--- src/rtl/cpu_pkg.sv ---
// Shared definitions for the CPU core and its run controller.
package cpu_pkg;

   localparam int unsigned INSTR_W  = 16;
   localparam int unsigned OPCODE_W = 5;
   localparam int unsigned CMD_W    = 2;
   localparam int unsigned STEP_W   = 16;

   // Core opcodes held in instruction bits [15:11]
   localparam logic [OPCODE_W-1:0] OP_NOP  = 5'h00;
   localparam logic [OPCODE_W-1:0] OP_ADD  = 5'h01;
   localparam logic [OPCODE_W-1:0] OP_SUB  = 5'h02;
   localparam logic [OPCODE_W-1:0] OP_LD   = 5'h08;
   localparam logic [OPCODE_W-1:0] OP_ST   = 5'h09;
   localparam logic [OPCODE_W-1:0] OP_JMP  = 5'h10;
   localparam logic [OPCODE_W-1:0] OP_HALT = 5'h1F;

   // Host command encodings
   localparam logic [CMD_W-1:0] CMD_RUN       = 2'b00;
   localparam logic [CMD_W-1:0] CMD_STEP      = 2'b01;
   localparam logic [CMD_W-1:0] CMD_HALT      = 2'b10;
   localparam logic [CMD_W-1:0] CMD_RESET_CPU = 2'b11;

   typedef enum logic [2:0] {
      ST_IDLE,
      ST_CPURST,
      ST_START,
      ST_PAUSED,
      ST_RUN,
      ST_STEP,
      ST_HALTED
   } run_state_e;

   // True when the instruction word carries the HALT opcode
   function automatic logic is_halt_op(input logic [INSTR_W-1:0] instr);
      return instr[INSTR_W-1 -: OPCODE_W] == OP_HALT;
   endfunction

endpackage

--- src/rtl/sat_counter.sv ---
// Up-counter with synchronous clear that sticks at all-ones.
module sat_counter #(
   parameter int unsigned W = 32
) (
   input  logic         clock,
   input  logic         reset,
   input  logic         clr,
   input  logic         en,
   output logic [W-1:0] count
);

   // Clear has priority; increment stops at the maximum value
   always_ff @(posedge clock) begin
      if (reset || clr) begin
         count <= '0;
      end else if (en && (count != {W{1'b1}})) begin
         count <= count + W'(1);
      end
   end

endmodule

--- src/rtl/cpu_run_ctrl.sv ---
// Run controller: sequences core reset/start/enable from host commands,
// stops on HALT opcode, counts enabled cycles and watchdogs free runs.
module cpu_run_ctrl
   import cpu_pkg::*;
#(
   parameter int unsigned WDOG_CYCLES = 65535,
   parameter int unsigned CNT_W       = 32
) (
   input  logic               clock,
   input  logic               reset,
   input  logic               cmd_valid,
   output logic               cmd_ready,
   input  logic [CMD_W-1:0]   cmd_op,
   input  logic [STEP_W-1:0]  cmd_arg,
   input  logic [INSTR_W-1:0] i_datain,
   output logic               cpu_reset_n,
   output logic               cpu_start,
   output logic               cpu_enable,
   output logic               busy,
   output logic               halted,
   output logic               cmd_err,
   output logic               timeout,
   output logic [CNT_W-1:0]   cycle_count
);

   localparam int unsigned       WDOG_W    = 32;
   localparam bit                WDOG_ON   = (WDOG_CYCLES != 0);
   localparam logic [WDOG_W-1:0] WDOG_LAST = WDOG_W'(WDOG_CYCLES - 1);

   run_state_e        state, state_nxt;
   logic [STEP_W-1:0] step_cnt, step_nxt;
   logic              rst_cnt, rst_nxt;
   logic              err_nxt, tout_nxt, cnt_clr;
   logic              accept, halt_seen, wdog_expire, in_run;
   logic [WDOG_W-1:0] wdog_cnt;

   assign accept      = cmd_valid & cmd_ready;
   assign halt_seen   = is_halt_op(i_datain);
   assign in_run      = (state == ST_RUN);
   assign wdog_expire = WDOG_ON && in_run && (wdog_cnt == WDOG_LAST);

   // Next-state, step counter and flag decisions
   always_comb begin
      state_nxt = state;
      step_nxt  = step_cnt;
      rst_nxt   = rst_cnt;
      err_nxt   = 1'b0;
      tout_nxt  = timeout;
      cnt_clr   = 1'b0;

      if (accept) begin
         tout_nxt = 1'b0;
         unique case (cmd_op)
            CMD_RUN, CMD_STEP: err_nxt = (state != ST_PAUSED);
            CMD_HALT:          err_nxt = (state == ST_IDLE) || (state == ST_HALTED);
            CMD_RESET_CPU:     err_nxt = 1'b0;
         endcase
      end

      case (state)
         ST_CPURST: begin
            rst_nxt = 1'b1;
            if (rst_cnt) state_nxt = ST_START;
         end
         ST_START: state_nxt = ST_PAUSED;
         ST_PAUSED: begin
            if (accept && (cmd_op == CMD_RUN)) begin
               state_nxt = ST_RUN;
            end else if (accept && (cmd_op == CMD_STEP)) begin
               state_nxt = ST_STEP;
               step_nxt  = (cmd_arg == '0) ? STEP_W'(1) : cmd_arg;
            end
         end
         ST_RUN, ST_STEP: begin
            if (state == ST_STEP) step_nxt = step_cnt - STEP_W'(1);
            if (halt_seen) begin
               state_nxt = ST_HALTED;
            end else if (accept && (cmd_op == CMD_HALT)) begin
               state_nxt = ST_PAUSED;
            end else if ((state == ST_STEP) && (step_cnt == STEP_W'(1))) begin
               state_nxt = ST_PAUSED;
            end else if (wdog_expire) begin
               state_nxt = ST_PAUSED;
               tout_nxt  = 1'b1;
            end
         end
         default: ;
      endcase

      // Core reset request overrides whatever else happened this cycle
      if (accept && (cmd_op == CMD_RESET_CPU)) begin
         state_nxt = ST_CPURST;
         rst_nxt   = 1'b0;
         step_nxt  = '0;
         cnt_clr   = 1'b1;
      end
   end

   // State register; outputs registered from the next state
   always_ff @(posedge clock) begin
      if (reset) begin
         state       <= ST_IDLE;
         step_cnt    <= '0;
         rst_cnt     <= 1'b0;
         cmd_ready   <= 1'b1;
         cpu_reset_n <= 1'b0;
         cpu_start   <= 1'b0;
         cpu_enable  <= 1'b0;
         busy        <= 1'b0;
         halted      <= 1'b0;
         cmd_err     <= 1'b0;
         timeout     <= 1'b0;
      end else begin
         state       <= state_nxt;
         step_cnt    <= step_nxt;
         rst_cnt     <= rst_nxt;
         cmd_ready   <= (state_nxt != ST_CPURST) && (state_nxt != ST_START);
         cpu_reset_n <= (state_nxt != ST_IDLE) && (state_nxt != ST_CPURST);
         cpu_start   <= (state_nxt == ST_START);
         cpu_enable  <= (state_nxt == ST_RUN) || (state_nxt == ST_STEP);
         busy        <= (state_nxt == ST_RUN) || (state_nxt == ST_STEP);
         halted      <= (state_nxt == ST_HALTED);
         cmd_err     <= err_nxt;
         timeout     <= tout_nxt;
      end
   end

   // Enabled-cycle counter
   sat_counter #(.W(CNT_W)) u_cycle_cnt (
      .clock (clock),
      .reset (reset),
      .clr   (cnt_clr),
      .en    (cpu_enable),
      .count (cycle_count)
   );

   // Consecutive RUN cycles; held at zero outside RUN
   sat_counter #(.W(WDOG_W)) u_wdog_cnt (
      .clock (clock),
      .reset (reset),
      .clr   (!in_run),
      .en    (in_run),
      .count (wdog_cnt)
   );

endmodule

--- config.mk ---
export PLATFORM = ihp-sg13g2
export DESIGN_NAME = cpu_run_ctrl
export DESIGN_NICKNAME = d
export VERILOG_FILES = /design/src/rtl/cpu_pkg.sv /design/src/rtl/sat_counter.sv /design/src/rtl/cpu_run_ctrl.sv
export SDC_FILE = /design/constraint.sdc
export NUM_CORES = 1
export LEC_CHECK = 0
export ABC_AREA = 0
export BUFFER_PORTS_ARGS = -buffer_cell sg13g2_buf_4
export CAP_MARGIN = 20
export CORE_ASPECT_RATIO = 1.5
export CORE_MARGIN = 22
export CORE_UTILIZATION = 48
export DETAILED_ROUTE_END_ITERATION = 16
export PLACE_DENSITY_LB_ADDON = 0.15
export SLEW_MARGIN = 25
export SYNTH_ARGS = -nofsm -noshare
export SYNTH_HDL_FRONTEND = slang
export SYNTH_SLANG_ARGS = --single-unit
export TNS_END_PERCENT = 100
--- constraint.sdc ---
create_clock -name clock -period 2.3 [get_ports clock]
set_input_delay 0.23 -clock clock [delete_from_list [all_inputs] [get_ports clock]]
set_output_delay 0.23 -clock clock [all_outputs]
set_load 0.01 [all_outputs]
--- ihp-sg13g2_excerpts/config.mk ---
# From ihp-sg13g2/config.mk (excerpt)
# The design's config.mk overrides what is set with ?=.
export DONT_USE_CELLS += \
sg13g2_lgcp_1 \
sg13g2_sighold \
sg13g2_slgcp_1 \
sg13g2_dfrbp_2
export IO_PLACER_V ?= Metal2
export IO_PLACER_H ?= Metal3
export CORE_MARGIN ?= 17.5
export PLACE_DENSITY ?= 0.65
export MIN_ROUTING_LAYER    ?= Metal2
export MAX_ROUTING_LAYER    ?= Metal5
--- ihp-sg13g2_excerpts/tech.lef ---
# From ihp-sg13g2/lef/sg13g2_tech.lef (excerpt)
LAYER Metal1
  TYPE ROUTING ;
  DIRECTION HORIZONTAL ;
  PITCH 0.42 ;
  WIDTH 0.16 ;
END Metal1
LAYER Metal2
  TYPE ROUTING ;
  DIRECTION VERTICAL ;
  PITCH 0.48 ;
  WIDTH 0.20 ;
END Metal2
LAYER Metal3
  TYPE ROUTING ;
  DIRECTION HORIZONTAL ;
  PITCH 0.42 ;
  WIDTH 0.20 ;
END Metal3
LAYER Metal4
  TYPE ROUTING ;
  DIRECTION VERTICAL ;
  PITCH 0.48 ;
  WIDTH 0.20 ;
END Metal4
LAYER Metal5
  TYPE ROUTING ;
  DIRECTION HORIZONTAL ;
  PITCH 0.42 ;
  WIDTH 0.20 ;
END Metal5
# From ihp-sg13g2/lef/sg13g2_stdcell.lef (excerpt)
SITE CoreSite
  CLASS CORE ;
  SIZE 0.48 BY 3.78 ;
END CoreSite
--- ihp-sg13g2_excerpts/setRC.tcl ---
# From ihp-sg13g2/setRC.tcl (excerpt)
# kohm/um and pF/um, for estimates until the routed wires are extracted.
set_layer_rc -layer Metal2 -resistance 2.53519E-03 -capacitance 1.69121E-04
set_layer_rc -layer Metal3 -resistance 1.54329E-03 -capacitance 1.82832E-04
set_layer_rc -layer Metal4 -resistance 6.31424E-04 -capacitance 1.66454E-04
set_layer_rc -layer Metal5 -resistance 6.84051E-04 -capacitance 8.57431E-05
set_wire_rc -signal -resistance 2.07259E-03 -capacitance 1.73072E-04
set_wire_rc -clock -resistance 2.48603E-03 -capacitance 1.44812E-04
--- ihp-sg13g2_excerpts/cells.lib ---
/* An excerpt, not the whole library; the values are those that the flow read. It holds, for a
   selection of cell families, the type with the most instances after synthesis of the first run. It
   also covers part of the worst setup path after layout of the first run. Some of that path's arcs
   have their delay table, in full. Further tables are examples, with their first few index points
   only. Everything else is left out. */
/* ihp-sg13g2/lib/sg13g2_stdcell_typ_1p20V_25C.lib */
library (sg13g2_stdcell_typ_1p20V_25C) {
  delay_model : table_lookup;
  capacitive_load_unit (1,pf);
  leakage_power_unit : "1pW";
  time_unit : "1ns";
  voltage_unit : "1V";
  nom_temperature : 25;
  nom_voltage : 1.2;
  operating_conditions (sg13g2_stdcell_typ_1p20V_25C) {
    process : 1;
    temperature : 25;
    voltage : 1.2;
  }
  lu_table_template (TIMING_DELAY_7x7ds1) {
    variable_1 : input_net_transition;
    variable_2 : total_output_net_capacitance;
  }
  power_lut_template (passive_POWER_7x1ds1) {
    variable_1 : input_transition_time;
  }
  cell (sg13g2_buf_1) {
    area : 7.2576;
    pin (X) {
      direction : "output";
      function : "A";
      max_capacitance : 0.3;
      timing () {
        related_pin : "A";
        timing_sense : positive_unate;
        timing_type : combinational;
        cell_fall (TIMING_DELAY_7x7ds1) {
          index_1 ("0.0186, 0.0966, 0.174, 0.3294, 0.6408, 1.263, 2.5074");
          index_2 ("0.001, 0.0234, 0.039, 0.0648, 0.108, 0.18, 0.3");
          values ( \
            "0.0526983, 0.107891, 0.142774, 0.200168, 0.296146, 0.455843, 0.722237", \
            "0.0854813, 0.142136, 0.177085, 0.234525, 0.330515, 0.491617, 0.756459", \
            "0.105421, 0.163464, 0.198522, 0.256115, 0.352066, 0.511884, 0.778005", \
            "0.132725, 0.194589, 0.229552, 0.287209, 0.383192, 0.54323, 0.809102", \
            "0.16867, 0.237272, 0.27227, 0.32979, 0.425438, 0.585066, 0.851331", \
            "0.212305, 0.292907, 0.329177, 0.387075, 0.482603, 0.641712, 0.908017", \
            "0.262584, 0.362418, 0.402889, 0.463657, 0.559591, 0.719389, 0.985341" \
          );
        }
      }
    }
    pin (A) {
      direction : "input";
      capacitance : 0.00226339;
    }
  }
  cell (sg13g2_dfrbpq_1) {
    area : 48.9888;
    cell_leakage_power : 510.516;
    pin (Q) {
      direction : "output";
      function : "IQ";
      max_capacitance : 0.3;
      timing () {
        related_pin : "CLK";
        timing_sense : non_unate;
        timing_type : rising_edge;
        cell_rise (TIMING_DELAY_7x7ds1) {
          index_1 ("0.0186, 0.0966, 0.174, 0.3294, 0.6408, 1.263, 2.5074");
          index_2 ("0.001, 0.0234, 0.039, 0.0648, 0.108, 0.18, 0.3");
          values ( \
            "0.156312, 0.221556, 0.264872, 0.336742, 0.456284, 0.655461, 0.98727", \
            "0.193883, 0.259702, 0.303134, 0.374646, 0.494267, 0.693571, 1.02603", \
            "0.219552, 0.28525, 0.328671, 0.400172, 0.519756, 0.718981, 1.05283", \
            "0.258003, 0.323679, 0.367198, 0.438686, 0.558207, 0.75734, 1.0894", \
            "0.313349, 0.378983, 0.422406, 0.494019, 0.613563, 0.812697, 1.14462", \
            "0.389671, 0.455303, 0.498808, 0.570266, 0.689911, 0.889149, 1.22102", \
            "0.492522, 0.55849, 0.601935, 0.673454, 0.793027, 0.992345, 1.32417" \
          );
        }
      }
    }
    pin (CLK) {
      direction : "input";
      capacitance : 0.00276968;
      internal_power () {
        rise_power (passive_POWER_7x1ds1) {
          index_1 ("0.0186, 0.0966, 0.174");
          values ( \
            "0.0110468, 0.0106605, 0.0106869" \
          );
        }
      }
    }
    pin (D) {
      direction : "input";
      capacitance : 0.00141962;
    }
    pin (RESET_B) {
      direction : "input";
      capacitance : 0.00508666;
    }
    ff (IQ,IQN) {
      clear : "RESET_B'";
      clocked_on : "CLK";
      next_state : "D";
    }
  }
  cell (sg13g2_nor2_1) {
    area : 7.2576;
    cell_leakage_power : 82.9235;
    pin (Y) {
      direction : "output";
      function : "!(A+B)";
      max_capacitance : 0.3;
    }
    pin (A) {
      direction : "input";
      capacitance : 0.00304068;
    }
    pin (B) {
      direction : "input";
      capacitance : 0.00291906;
    }
  }
  cell (sg13g2_o21ai_1) {
    area : 9.072;
    cell_leakage_power : 126.64;
    pin (Y) {
      direction : "output";
      function : "!((A1+A2)*B1)";
      max_capacitance : 0.3;
    }
    pin (A1) {
      direction : "input";
      capacitance : 0.00337155;
    }
    pin (A2) {
      direction : "input";
      capacitance : 0.0033406;
    }
    pin (B1) {
      direction : "input";
      capacitance : 0.00320963;
    }
  }
}
-- Yosys cells after proc, flatten, opt, wreduce, memory -nomap -nowiden
Index checks and enable logic that the tools add are counted.
- flip-flop bits (word level): 91
- input port bits: 37
- output and inout bits: 40
- logic and storage cells: 88
- add/sub/neg operators: 3
- equal/unequal tests: 24
- multiplexer cells: 22
- bitwise logic cells: 2
- reductions and logical operators: 25
- operators with widths (kind ; count):
    32-bit by 1-bit adder with 32-bit output, second input constant ; 2
    16-bit two-way mux ; 4
    32-bit != test, second input constant ; 2
    32-bit by 16-bit equality test with 1-bit output, second input constant ; 1
    16-bit one-hot mux with 2 select lines ; 1
    3-bit two-way mux ; 8
    3-bit equality test, second input constant ; 6
    16-bit by 1-bit equality test with 1-bit output, second input constant ; 1
    16-bit zero test ; 1
    16-bit by 1-bit subtractor with 16-bit output, second input constant ; 1
    3-bit one-hot mux with 4 select lines ; 1
    1-bit logical AND ; 10
    3-bit by 2-bit equality test with 1-bit output, second input constant ; 3
    2-bit OR reduction ; 4
    1-bit two-way mux ; 7
    2-bit != test, second input constant ; 3
    3-bit by 2-bit != test with 1-bit output, second input constant ; 2
    5-bit equality test, second input constant ; 1
    2-bit equality test, second input constant ; 2
    1-bit logical OR ; 4
    4-bit AND reduction ; 1
    3-bit by 1-bit equality test with 1-bit output, second input constant ; 1
    3-bit zero test ; 1
    3-bit by 1-bit != test with 1-bit output, second input constant ; 1
    8 further kinds ; 8

-- Depth between registers and ports, before layout
Gate-level depths: netlist of the first run.
- word-level depth: 10
- mapped depth: 10
- mapped depth without buffers: 7

-- Hierarchy
A second synthesis of the first run with hierarchy kept.
- cells, all modules: 617
- area, all modules: 9710.1 um^2
- by module, submodules not included (module ; times used ; cells each ; area an instance (um^2) ; sequential area each (um^2)):
    sat_counter ; 2 ; 194 ; 3231.4 ; 1567.6
    cpu_run_ctrl ; 1 ; 229 ; 3247.2 ; 1322.7

-- Least setup slack after synthesis of the first run
Ideal clock, no wire load.
- path type: flip-flop to flip-flop
- start: register u_cycle_cnt.count[1]
- end: register u_cycle_cnt.count[25]
- setup time: 0.122 ns
- data arrival time: 1.308 ns
- data required time: 2.178 ns
- path slack: 0.870 ns
- stages on the path, launching flop included: 10
- path buffers: 2
- clock period less this slack: 1.430 ns
- cells stage by stage: dfrbpq_1 -> and4_1 -> nand4_1 -> buf_2 -> nor2_1 -> and3_1 -> buf_2 -> nand4_1 -> xor2_1 -> nor2_1
- longest elaborated chain between the ends: 2
- elaborated cells between the ends (all ways): 3
- RTL lines (element ; line ; RTL):
    from (decl) ; sat_counter.sv:9 ; output logic [W-1:0] count
    from (signal assigned) ; sat_counter.sv:17 ; count <= count + W'(1);
    parallel branches: the longest is 2 deep, another holds 32-bit by 1-bit adder with 32-bit output ; -- ;
Several ways; the timed one is not identified.
A chain may end at the register's enable or synchronous reset.

-- Final worst setup path of the first run
- start: register u_cycle_cnt.count[1]
- end: register u_cycle_cnt.count[5]
Same word-level chain as after synthesis.

-- Use of the excerpt's cells after synthesis of the first run
- cells by type (cell ; count ; area of all instances (um^2)):
    nor2_1 ; 99 ; 718.5
    dfrbpq_1 ; 91 ; 4458.0
    o21ai_1 ; 31 ; 281.2
    buf_1 ; 24 ; 174.2
    other types (29) ; 316 ; 3408.7
    all cells ; 561 ; 9040.6

-- Worst setup path after layout of the first run, arc by arc
With extracted wires. A load is pins plus wire; the timer also models wire resistance, so a delay can differ from the table's value at that load.
- path type: flip-flop to flip-flop
- launch clock arrival: 0.2926 ns
- arcs (cell ; arc ; edges ; input wire delay (ns) ; slew at the input (ns) ; load (pF) ; cell delay (ns) ; output arrival (ns)):
    dfrbpq_1 ; CLK->Q ; rise->rise ; 0.0000 ; 0.0279 ; 0.0270 ; 0.2359 ; 0.5285
    and4_1 ; B->X ; rise->rise ; 0.0003 ; 0.1153 ; 0.0136 ; 0.2098 ; 0.7386
    nand4_1 ; C->Y ; rise->fall ; 0.0002 ; 0.0784 ; 0.0137 ; 0.2015 ; 0.9403
    buf_1 ; A->X ; fall->fall ; 0.0003 ; 0.1826 ; 0.0331 ; 0.1866 ; 1.1272
    o21ai_1 ; A1->Y ; fall->rise ; 0.0003 ; 0.1092 ; 0.0309 ; 0.3122 ; 1.4397
    buf_1 ; A->X ; rise->rise ; 0.0005 ; 0.3297 ; 0.0414 ; 0.2523 ; 1.6925
    nor3_1 ; C->Y ; rise->fall ; 0.0006 ; 0.1746 ; 0.0058 ; 0.0799 ; 1.7730
    xnor2_1 ; B->Y ; fall->fall ; 0.0000 ; 0.0539 ; 0.0050 ; 0.1027 ; 1.8758
    nor2_1 ; B->Y ; fall->rise ; 0.0000 ; 0.0519 ; 0.0038 ; 0.0627 ; 1.9385
- data arrival time: 1.9386 ns
- data required time: 2.4682 ns
- path slack: 0.5297 ns

==> impl_metrics.tcl, run 1 <==
set metrics [dict create \
    result_of_the_run "finished with violations" \
    violations "max-fanout violations" \
    final_nets 765 \
    tritoncts "built" \
    cts_root_buffer "buf_8" \
    sw_frac_of_total_pct 13.9 \
    global_route_wire_length_before_repair_um 26300 \
    critical_path.max_fanout 8 \
    vias 4188 \
    syn2layout_area_growth_pct 25.1 \
    final.setup.tns_ns 0 \
    route.final.wire_length_um 16300 \
    timing.final.max_slew_violations 0 \
    final-setup-viol-count 0 \
    cts_resized 0 \
    worstSetupStartpointType "register" \
    avgViaCountPerCell 5.73 \
    timing.final.crit_share_pct 77.0 \
    synth.yosys.seq_area_share_pct 49.3 \
    starting_density_of_the_core_pct 48.6 \
    clock_tree.buffer_depth 2 \
    critical_path_class "register to register" \
    transition_time_of_the_tightest_slew_check_pin_ns 0.365 \
    antenna_left 0 \
    synth-warning-count 1 \
    finalWeightedCongestion 0.517 \
    dp.final_hpwl_um 12900 \
    hold_buffers 0 \
    max_freq_mhz 565 \
    first_global_vias 4124 \
    aggregate_global_route_resource_usage_pct 6.99 \
    max_fanout_violation_count 1 \
    critical_path_required_ns 2.47 \
    clock_power_share_pct 40.5 \
    timing.critical_path.arrival_ns 1.94 \
    power_report.internal_total_mw 3.22 \
    netSwitchingPower_mw 0.519 \
    design_power_total_mw 3.74 \
    drt_pre_antenna_iters 4 \
    core_area_um2 18600 \
    globalRoute.totalOverflow 0 \
    multi_input_logic_area_um2 4160 \
    tapCellCount 0 \
    route.detailed.wl_per_inst_um 22.4 \
    slew-limit-headroom_pct 85.4 \
    drtIter0Drc 271 \
    rsz0062_at_grt "false" \
    power.density_cell_area_nw_per_um2 331 \
    route.detailed.drc 0 \
    antenna_found_initial 0 \
    pwr-share-seq_pct 57.3 \
    die_outline_area_um2 33100 \
    max_cap_viols 0 \
    place.port_buffers 65 \
    die-width_um 156 \
    syn_area_per_cell_um2 16.1 \
    power.leakage_nw 519 \
    synth_seq_cells 91 \
    final.min_clock_period_ns 1.77 \
    report.final.hold_viol_count 0 \
    yosysUniqueCellTypes 33 \
    post_cts.repair.setup_buffers 0 \
    syn_inst_count 561 \
    cts_num_sinks 91 \
    regArea_um2 4460 \
    hp-class "input pin to register" \
    core.rowCount 44 \
    largest_net_degree_at_the_start_of_global_routing 17 \
    cts_inserted_buffers 17 \
    critical_path_capture_point_type "register" \
    clkTransAtPathRegs_ns 0.03 \
    insertion_delay_ns 0.30 \
    final_layout_fill_cell_count 975 \
    antenna-diode-count 0 \
    largest_voltage_drop_on_the_vdd_net_uv 4360 \
    mappedNetlistArea_um2 9040 \
    drive_above_1_share_pct 11.9 \
    boundaryPins 77 \
    finalClockSkew_ns 0.00864 \
    ctsHtreeMaxLevel 4 \
    fp.dieH_um 212 \
    combPwrFrac_pct 2.2 \
]
layer usage:
layer   vias to the layer above  wire length, um  GRT usage (%)
Metal1                     2238                -              -
Metal2                     1844             9410           19.7
Metal3                      104             6280           9.27
Metal4                        2              639          0.276
Metal5                        -               12              0
cell families after synthesis:
group / after synthesis / share of synthesized area, %
AND/OR/NAND/NOR: 280 / 27.9
flip-flops: 91 / 49.3
AO/OA/AOI/OAI: 72 / 7.84
buffers and inverters: 55 / 4.56
XOR/XNOR: 53 / 8.51
multiplexers: 9 / 1.81
other: 1 / 0.0803
critical path, stage by stage, from the launching register on:
cell	delay, ns
dfrbpq_1	0.24
and4_1	0.21
nand4_1	0.20
buf_1	0.19
o21ai_1	0.31
buf_1	0.25
nor3_1	0.08
xnor2_1	0.10
nor2_1	0.06
cells in the final DEF (no fill, tap or decap), types with 8 or more instances in the layout:
| cell | Yosys | routed |
|---|---|---|
| dfrbpq_1 | 91 | 91 |
| tiehi | 1 | 91 |
| nor4_1 | 13 | 13 |
| buf_16 | 0 | 16 |
| nand2_1 | 31 | 31 |
| mux2_1 | 9 | 9 |
| xor2_1 | 30 | 30 |
| and2_1 | 15 | 15 |
| nor3_1 | 20 | 20 |
| a21oi_1 | 20 | 20 |
| nor2_1 | 99 | 99 |
| nor2b_1 | 10 | 10 |
| buf_1 | 24 | 28 |
| o21ai_1 | 31 | 31 |
| xnor2_1 | 23 | 23 |
| nand3_1 | 25 | 25 |
| inv_1 | 20 | 25 |
| nand4_1 | 25 | 25 |
| buf_4 | 0 | 65 |
| and3_1 | 13 | 13 |
| and4_1 | 8 | 8 |
| a22oi_1 | 14 | 14 |
registers in the layout, summed over array words and instances (netlist names), 3 cells and up:
name	flops
u_wdog_cnt.count	32
state	3
u_cycle_cnt.count	32
step_cnt	16
per-stage QoR:
stage	hold slack, ns	instance area [um2]	utilization, %	setup slack, ns	instances
floorplan	0.264	9690	-	0.870	651
global placement	0.278	10500	56.7	0.589	709
detailed placement	0.282	10500	56.7	0.550	709
CTS	0.0990	11300	60.8	0.527	731
global route	0.106	11300	60.8	0.318	731
finish	0.117	11300	60.8	0.530	731
cell type report:
type,count,share of cell area (%)
inverter,20,0.962
clock inverter,5,0.241
tie,91,5.84
sequential,91,39.4
multi-input combinational,414,36.8
timing repair buffer,93,10.1
clock buffer,17,6.62
synth_stat cells, drive strengths merged:
| library cell | number | area share [%] |
|---|---|---|
| nand2b | 5 | 0.50 |
| buf | 35 | 3.4 |
| mux2 | 9 | 1.8 |
| dfrbpq | 91 | 49 |
| o21ai | 31 | 3.1 |
| nand2 | 31 | 2.5 |
| xor2 | 30 | 4.8 |
| and3 | 14 | 2.0 |
| inv | 20 | 1.2 |
| nand3 | 25 | 2.5 |
| nor4 | 14 | 1.8 |
| a21o | 4 | 0.56 |
| tiehi | 1 | 0.080 |
| or4 | 1 | 0.16 |
| xnor2 | 23 | 3.7 |
| nand4 | 25 | 3.0 |
| nor2b | 10 | 1.0 |
| or2 | 5 | 0.50 |
| or3 | 2 | 0.28 |
| nor2 | 99 | 7.9 |
| and4 | 8 | 1.3 |
| nand3b | 4 | 0.56 |
| a22oi | 14 | 1.7 |
| and2 | 15 | 1.5 |
| a221oi | 2 | 0.32 |
| a21oi | 21 | 2.2 |
| nor3 | 22 | 2.4 |
worst paths after layout:
kind | start | endpoint | slack [ns] | depth (start not counted)
worst min-delay path | cmd_op[1] | cmd_err$_SDFF_PP0_ | 0.12 | 2
worst min register to register | u_wdog_cnt.count[11]$_SDFFE_PP0P_ | u_wdog_cnt.count[11]$_SDFFE_PP0P_ | 0.29 | 2
worst max-delay path | u_cycle_cnt.count[1]$_SDFFE_PP0P_ | u_cycle_cnt.count[5]$_SDFFE_PP0P_ | 0.53 | 8
worst max register to register | u_cycle_cnt.count[1]$_SDFFE_PP0P_ | u_cycle_cnt.count[5]$_SDFFE_PP0P_ | 0.53 | 8
power by group through the flow:
stage                     Clock, mW  Combinational (mW)  Sequential (mW)
final                          1.52              0.0822             2.14
after global routing           1.61              0.0925             2.14
after CTS                      1.55              0.0803             2.14
after detailed placement          0              0.0800             2.16
after global placement            0              0.0790             2.16
after floorplan                   0              0.0424             2.16
Note: power is estimated with default switching activity, not from simulation.
==> inputs of run 2 (changes only) <==
==> constraint.sdc (replaced) <==
create_clock -name clock -period 1.8 [get_ports clock]
set_input_delay 0.18 -clock clock [delete_from_list [all_inputs] [get_ports clock]]
set_output_delay 0.18 -clock clock [all_outputs]
set_load 0.01 [all_outputs]
==> run 2 against run 1 <==
Effect of this change:
- the run still ends with max-fanout violations unresolved
- core utilization up 0.61 points
- hold slack worse by 0.042 ns
- combinational power up 30%
- non-clock buffer count up 11
- clock skew down 0.0041 ns
- design area up 1.0%
- register-to-register slack worse by 0.35 ns
- sequential share of layout area down 0.39 points
- cell count up 1.5%
- worst setup slack worse by 0.35 ns
- largest power group unchanged
- highest routed layer unchanged
==> impl_metrics.tcl, run 2 (same netlist as run 1, synthesis figures left out) <==
set metrics [dict create \
    transition_time_of_the_tightest_slew_check_pin_ns 0.383 \
    max_cap_viols 0 \
    fp.dieH_um 212 \
    wl_metal4_um 777 \
    place_area_um2 10600 \
    layout_setup_ws_ns 0.181 \
    die_outline_area_um2 33100 \
    cts_inserted_buffers 17 \
    syn2layout_area_growth_pct 26.4 \
    netSwitchingPower_mw 0.678 \
    final_core_util_pct 61.4 \
    cts_num_sinks 91 \
    final_common_cell "nor2_1" \
    antenna_found_initial 0 \
    avgViaCountPerCell 5.84 \
    report.final.hold_viol_count 0 \
    critical_path_capture_point_type "register" \
    core.rowCount 44 \
    globalRoute.totalOverflow 0 \
    vias 4336 \
    clock_power_share_pct 40.7 \
    tritoncts "built" \
    sw_frac_of_total_pct 14.1 \
    timing.critical_path.arrival_ns 1.79 \
    starting_density_of_the_core_pct 48.6 \
    route.detailed.wl_per_inst_um 22.7 \
    drt_pre_antenna_iters 4 \
    final-setup-viol-count 0 \
    worstSetupStartpointType "register" \
    tapCellCount 0 \
    setup.worst_path.end "u_cycle_cnt.count[17]$_SDFFE_PP0P_" \
    drtIter0Drc 301 \
    first_global_vias 4262 \
    insertion_delay_ns 0.30 \
    antenna_left 0 \
    antenna-diode-count 0 \
    clock_tree.buffer_depth 2 \
    timing.final.crit_share_pct 89.9 \
    finalHoldWorstSlack_ns 0.0751 \
    power.density_cell_area_nw_per_um2 420 \
    reg2reg_to "u_cycle_cnt.count[17]$_SDFFE_PP0P_" \
    place.port_buffers 65 \
    combPwrFrac_pct 2.2 \
    result_of_the_run "finished with violations" \
    slew-limit-headroom_pct 84.7 \
    timing.final.max_slew_violations 0 \
    critical_path_class "register to register" \
    layout_top_registers "u_cycle_cnt.count x32, u_wdog_cnt.count x32, step_cnt x16" \
    drive_above_1_share_pct 12.9 \
    final.setup.tns_ns 0 \
    rsz0062_at_grt "false" \
    power_report.internal_total_mw 4.12 \
    reg2reg_setup_slack_ns 0.18 \
    route.detailed.drc 0 \
    place_worst_setup_slack_ns 0.148 \
    die-width_um 156 \
    cts_root_buffer "buf_8" \
    final_nets 776 \
    clkTransAtPathRegs_ns 0.03 \
    max_freq_mhz 618 \
    hp-class "input pin to register" \
    finalWeightedCongestion 0.523 \
    post_route_metal2_wirelength_um 9590 \
    stdcell_area_um2 11400 \
    critical_path_required_ns 1.97 \
    power.leakage_nw 517 \
    pwr-share-seq_pct 57.1 \
    violations "max-fanout violations" \
    min_from "cmd_op[1]" \
    finalClockSkew_ns 0.00454 \
    largest_net_degree_at_the_start_of_global_routing 17 \
    metal3RoutedLength_um 6500 \
    final.min_clock_period_ns 1.62 \
    largest_voltage_drop_on_the_vdd_net_uv 8970 \
    ctsHtreeMaxLevel 4 \
    route.final.wire_length_um 16900 \
    max_fanout_violation_count 1 \
    hold_buffers 0 \
    critical_path.reg2reg.startpoint "u_cycle_cnt.count[1]$_SDFFE_PP0P_" \
    cp-startpoint "u_cycle_cnt.count[1]$_SDFFE_PP0P_" \
    global_route_wire_length_before_repair_um 27400 \
    dp.final_hpwl_um 13300 \
    r2r_cells 8 \
    leading_cell_types_in_the_layout_fill_and_taps_excluded "99 x nor2_1, 91 x dfrbpq_1, 91 x tiehi" \
    critical_path.max_fanout 8 \
    boundaryPins 77 \
    min_delay_path_depth 2 \
    core_area_um2 18600 \
    final_layout_fill_cell_count 969 \
    aggregate_global_route_resource_usage_pct 7.29 \
]
## run 2: changes by cell type in the layout (fill, tap and decap cells not counted), sizes merged
cell  before  now
buf      110  121
## run 2: cell type report
type	instances	area [um2]	share of cell area (%)
clock buffer	17	749	6.56
clock inverter	5	27.2	0.238
inverter	20	109	0.953
multi-input combinational	414	4160	36.4
sequential	91	4460	39.0
tie	91	660	5.78
timing repair buffer	104	1260	11.0
## run 2: worst min-delay path by stage
stage / end / slack (ns)
4_1_cts: cmd_err$_SDFF_PP0_ / 0.06
2_1_floorplan: u_wdog_cnt.count[11]$_SDFFE_PP0P_ / 0.26
5_1_grt: cmd_err$_SDFF_PP0_ / 0.06
3_3_place_gp: u_wdog_cnt.count[11]$_SDFFE_PP0P_ / 0.28
3_5_place_dp: u_wdog_cnt.count[11]$_SDFFE_PP0P_ / 0.30
6_report: cmd_err$_SDFF_PP0_ / 0.08
## run 2: stage by stage
stage	power, mW	cells
after global routing	4.93	742
final	4.80	742
after CTS	4.83	739
after floorplan	2.82	651
after global placement	2.87	717
after detailed placement	2.87	717
## run 2: metal layers
layer,share of wire (%),vias up,global-route usage (%)
Metal4,4.6,2,0.0691
Metal2,57,1931,20.7
Metal3,39,127,9.65
Metal1,-,2276,-
Metal5,0.030,-,0
## run 2: power groups by stage
stage | Combinational [mW] | Clock (mW) | Sequential (mW)
after global placement | 0.103 | 0 | 2.76
after detailed placement | 0.104 | 0 | 2.76
after CTS | 0.105 | 1.99 | 2.74
final | 0.107 | 1.95 | 2.74
after floorplan | 0.0542 | 0 | 2.76
after global routing | 0.121 | 2.07 | 2.74
## run 2: critical path, cell delays in order (launching register included)
cell,delay [ns]
dfrbpq_1,0.23
and4_1,0.22
nand4_1,0.19
nor2_1,0.17
and3_2,0.24
buf_1,0.15
nand3_1,0.11
xor2_1,0.12
nor2_1,0.06
## run 2: what timing repair did
action | CTS | global route
gates resized for setup | 0 | 1
setup endpoints to repair | 0 | 8
hold endpoints to repair | 0 | 0
setup buffers | 0 | 3
==> inputs of run 3 (changes only) <==
--- a/config.mk
+++ b/config.mk
@@ -8,9 +8,11 @@
 export ABC_AREA = 0
 export BUFFER_PORTS_ARGS = -buffer_cell sg13g2_buf_4
 export CAP_MARGIN = 20
+export CELL_PAD_IN_SITES_DETAIL_PLACEMENT = 0
+export CELL_PAD_IN_SITES_GLOBAL_PLACEMENT = 1
 export CORE_ASPECT_RATIO = 1.5
 export CORE_MARGIN = 22
-export CORE_UTILIZATION = 48
+export CORE_UTILIZATION = 46
 export DETAILED_ROUTE_END_ITERATION = 16
 export PLACE_DENSITY_LB_ADDON = 0.15
 export SLEW_MARGIN = 25
==> run 3 against run 2 <==
Effect of this change:
- power grew 0.13%
- worst setup slack lost 0.0039 ns
- register-to-register slack is essentially flat
- cell count is the same
- count of clock-buffer cells in the layout is the same
- die area grew 3.3%
- highest routed layer is now Metal4
- hold slack lost 0.013 ns
- the flow still finishes with violations (max-fanout violations)
- sequential power is essentially flat
- largest cell class unchanged
- design area shrank 0.11%
- non-clock buffer count is the same
- clock power is essentially flat
==> impl_metrics.tcl, run 3 (same netlist as run 1, synthesis figures left out) <==
set metrics [dict create \
    result_of_the_run "finished with violations" \
    violations "max-fanout violations" \
    critical_path_capture_point_type "register" \
    critical_path_required_ns 1.97 \
    max_cap_viols 0 \
    worstSetupStartpointType "register" \
    globalRoute.totalOverflow 0 \
    dp.final_hpwl_um 13500 \
    cts_resized 0 \
    hold_buffers 0 \
    cts_root_buffer "buf_8" \
    post_layout_nonfiller_instances 742 \
    core.rowCount 45 \
    finalWeightedCongestion 0.547 \
    antenna-diode-count 0 \
    drtIter0Drc 228 \
    die-width_um 158 \
    first_global_vias 4249 \
    starting_density_of_the_core_pct 46.5 \
    final-setup-viol-count 0 \
    r2r_cells 8 \
    leading_cell_types_in_the_layout_fill_and_taps_excluded "99 x nor2_1, 91 x dfrbpq_1, 91 x tiehi" \
    vias 4196 \
    fp.dieH_um 216 \
    boundaryPins 77 \
    global_route_wire_length_before_repair_um 27100 \
    final_common_cell "nor2_1" \
    antenna_found_initial 0 \
    post_route_metal2_wirelength_um 9930 \
    timing.critical_path.arrival_ns 1.80 \
    aggregate_global_route_resource_usage_pct 7.00 \
    wl_metal4_um 584 \
    finalClockSkew_ns 0.00503 \
    insertion_delay_ns 0.30 \
    min_delay_path_depth 2 \
    place_worst_setup_slack_ns 0.168 \
    ctsHtreeMaxLevel 4 \
    cts_num_sinks 91 \
    timing.final.crit_share_pct 90.2 \
    power.leakage_nw 565 \
    syn2layout_area_growth_pct 26.3 \
    post_cts.repair.setup_buffers 0 \
    final.min_clock_period_ns 1.62 \
    drive_above_1_share_pct 12.3 \
    die_outline_area_um2 34200 \
    route.detailed.drc 0 \
    cts_inserted_buffers 17 \
    layout_setup_ws_ns 0.177 \
    route.detailed.wl_per_inst_um 22.9 \
    rsz0062_at_grt "false" \
    avgViaCountPerCell 5.65 \
    drt_pre_antenna_iters 4 \
    slew-limit-headroom_pct 86.7 \
    clkTransAtPathRegs_ns 0.03 \
    core_area_um2 19400 \
    antenna_left 0 \
    final_layout_fill_cell_count 1035 \
    stdcell_area_um2 11400 \
    largest_net_degree_at_the_start_of_global_routing 17 \
    critical_path.max_fanout 8 \
    max_freq_mhz 616 \
    power.density_cell_area_nw_per_um2 421 \
    final_nets 776 \
    layout_top_registers "u_cycle_cnt.count x32, u_wdog_cnt.count x32, step_cnt x16" \
    max_fanout_violation_count 1 \
    final.setup.tns_ns 0 \
    clock_tree.buffer_depth 2 \
    place.port_buffers 65 \
    largest_voltage_drop_on_the_vdd_net_uv 6650 \
    metal3RoutedLength_um 6450 \
    design_power_total_mw 4.80 \
    critical_path_class "register to register" \
    tapCellCount 0 \
    route.final.wire_length_um 17000 \
    timing.final.max_slew_violations 0 \
    tritoncts "built" \
    dp_cells 720 \
    report.final.hold_viol_count 0 \
    transition_time_of_the_tightest_slew_check_pin_ns 0.335 \
    place_area_um2 10600 \
    hp-class "input pin to register" \
]
## run 3: power breakdown
part	switching (mW)	internal, mW
combinational	0.0626	0.0430
clock	0.621	1.34
sequential	0.00147	2.74
## run 3: worst max-delay path, stage by stage, from the launching register on
cell and delay, ns:
dfrbpq_1 0.23, and4_1 0.21, nand4_1 0.20, buf_1 0.18, o21ai_1 0.31, buf_8 0.17, nor3_1 0.05, xnor2_1 0.09
nor2_1 0.06
## run 3: per-stage QoR
step	hold slack, ns	util (%)
2_1_floorplan	0.264	-
3_3_place_gp	0.280	54.8
3_5_place_dp	0.294	54.8
4_1_cts	0.0453	58.7
5_1_grt	0.0501	58.7
6_report	0.0621	58.7
## run 3: cell type report
cell class | instances | area [um2] | area share (%)
clock buffer | 17 | 749 | 6.56
clock inverter | 5 | 27.2 | 0.238
inverter | 20 | 109 | 0.954
multi-input combinational | 414 | 4160 | 36.5
sequential | 91 | 4460 | 39.0
tie | 91 | 660 | 5.79
timing repair buffer | 104 | 1250 | 10.9
## run 3: worst paths after layout
| kind | startpoint | end | slack, ns |
|---|---|---|---|
| worst min-delay path | cmd_op[1] | cmd_err$_SDFF_PP0_ | 0.06 |
| worst max-delay path | u_cycle_cnt.count[1]$_SDFFE_PP0P_ | u_cycle_cnt.count[5]$_SDFFE_PP0P_ | 0.18 |
| worst min register to register | u_wdog_cnt.count[11]$_SDFFE_PP0P_ | u_wdog_cnt.count[11]$_SDFFE_PP0P_ | 0.30 |
| worst max register to register | u_cycle_cnt.count[1]$_SDFFE_PP0P_ | u_cycle_cnt.count[5]$_SDFFE_PP0P_ | 0.18 |
## run 3: metal layers
| metal | share of wire [%] | global-route usage (%) | vias up |
|---|---|---|---|
| Metal1 | - | - | 2268 |
| Metal2 | 59 | 20.4 | 1854 |
| Metal3 | 38 | 9.06 | 74 |
| Metal4 | 3.4 | 0.192 | 0 |
| Metal5 | 0 | 0 | - |
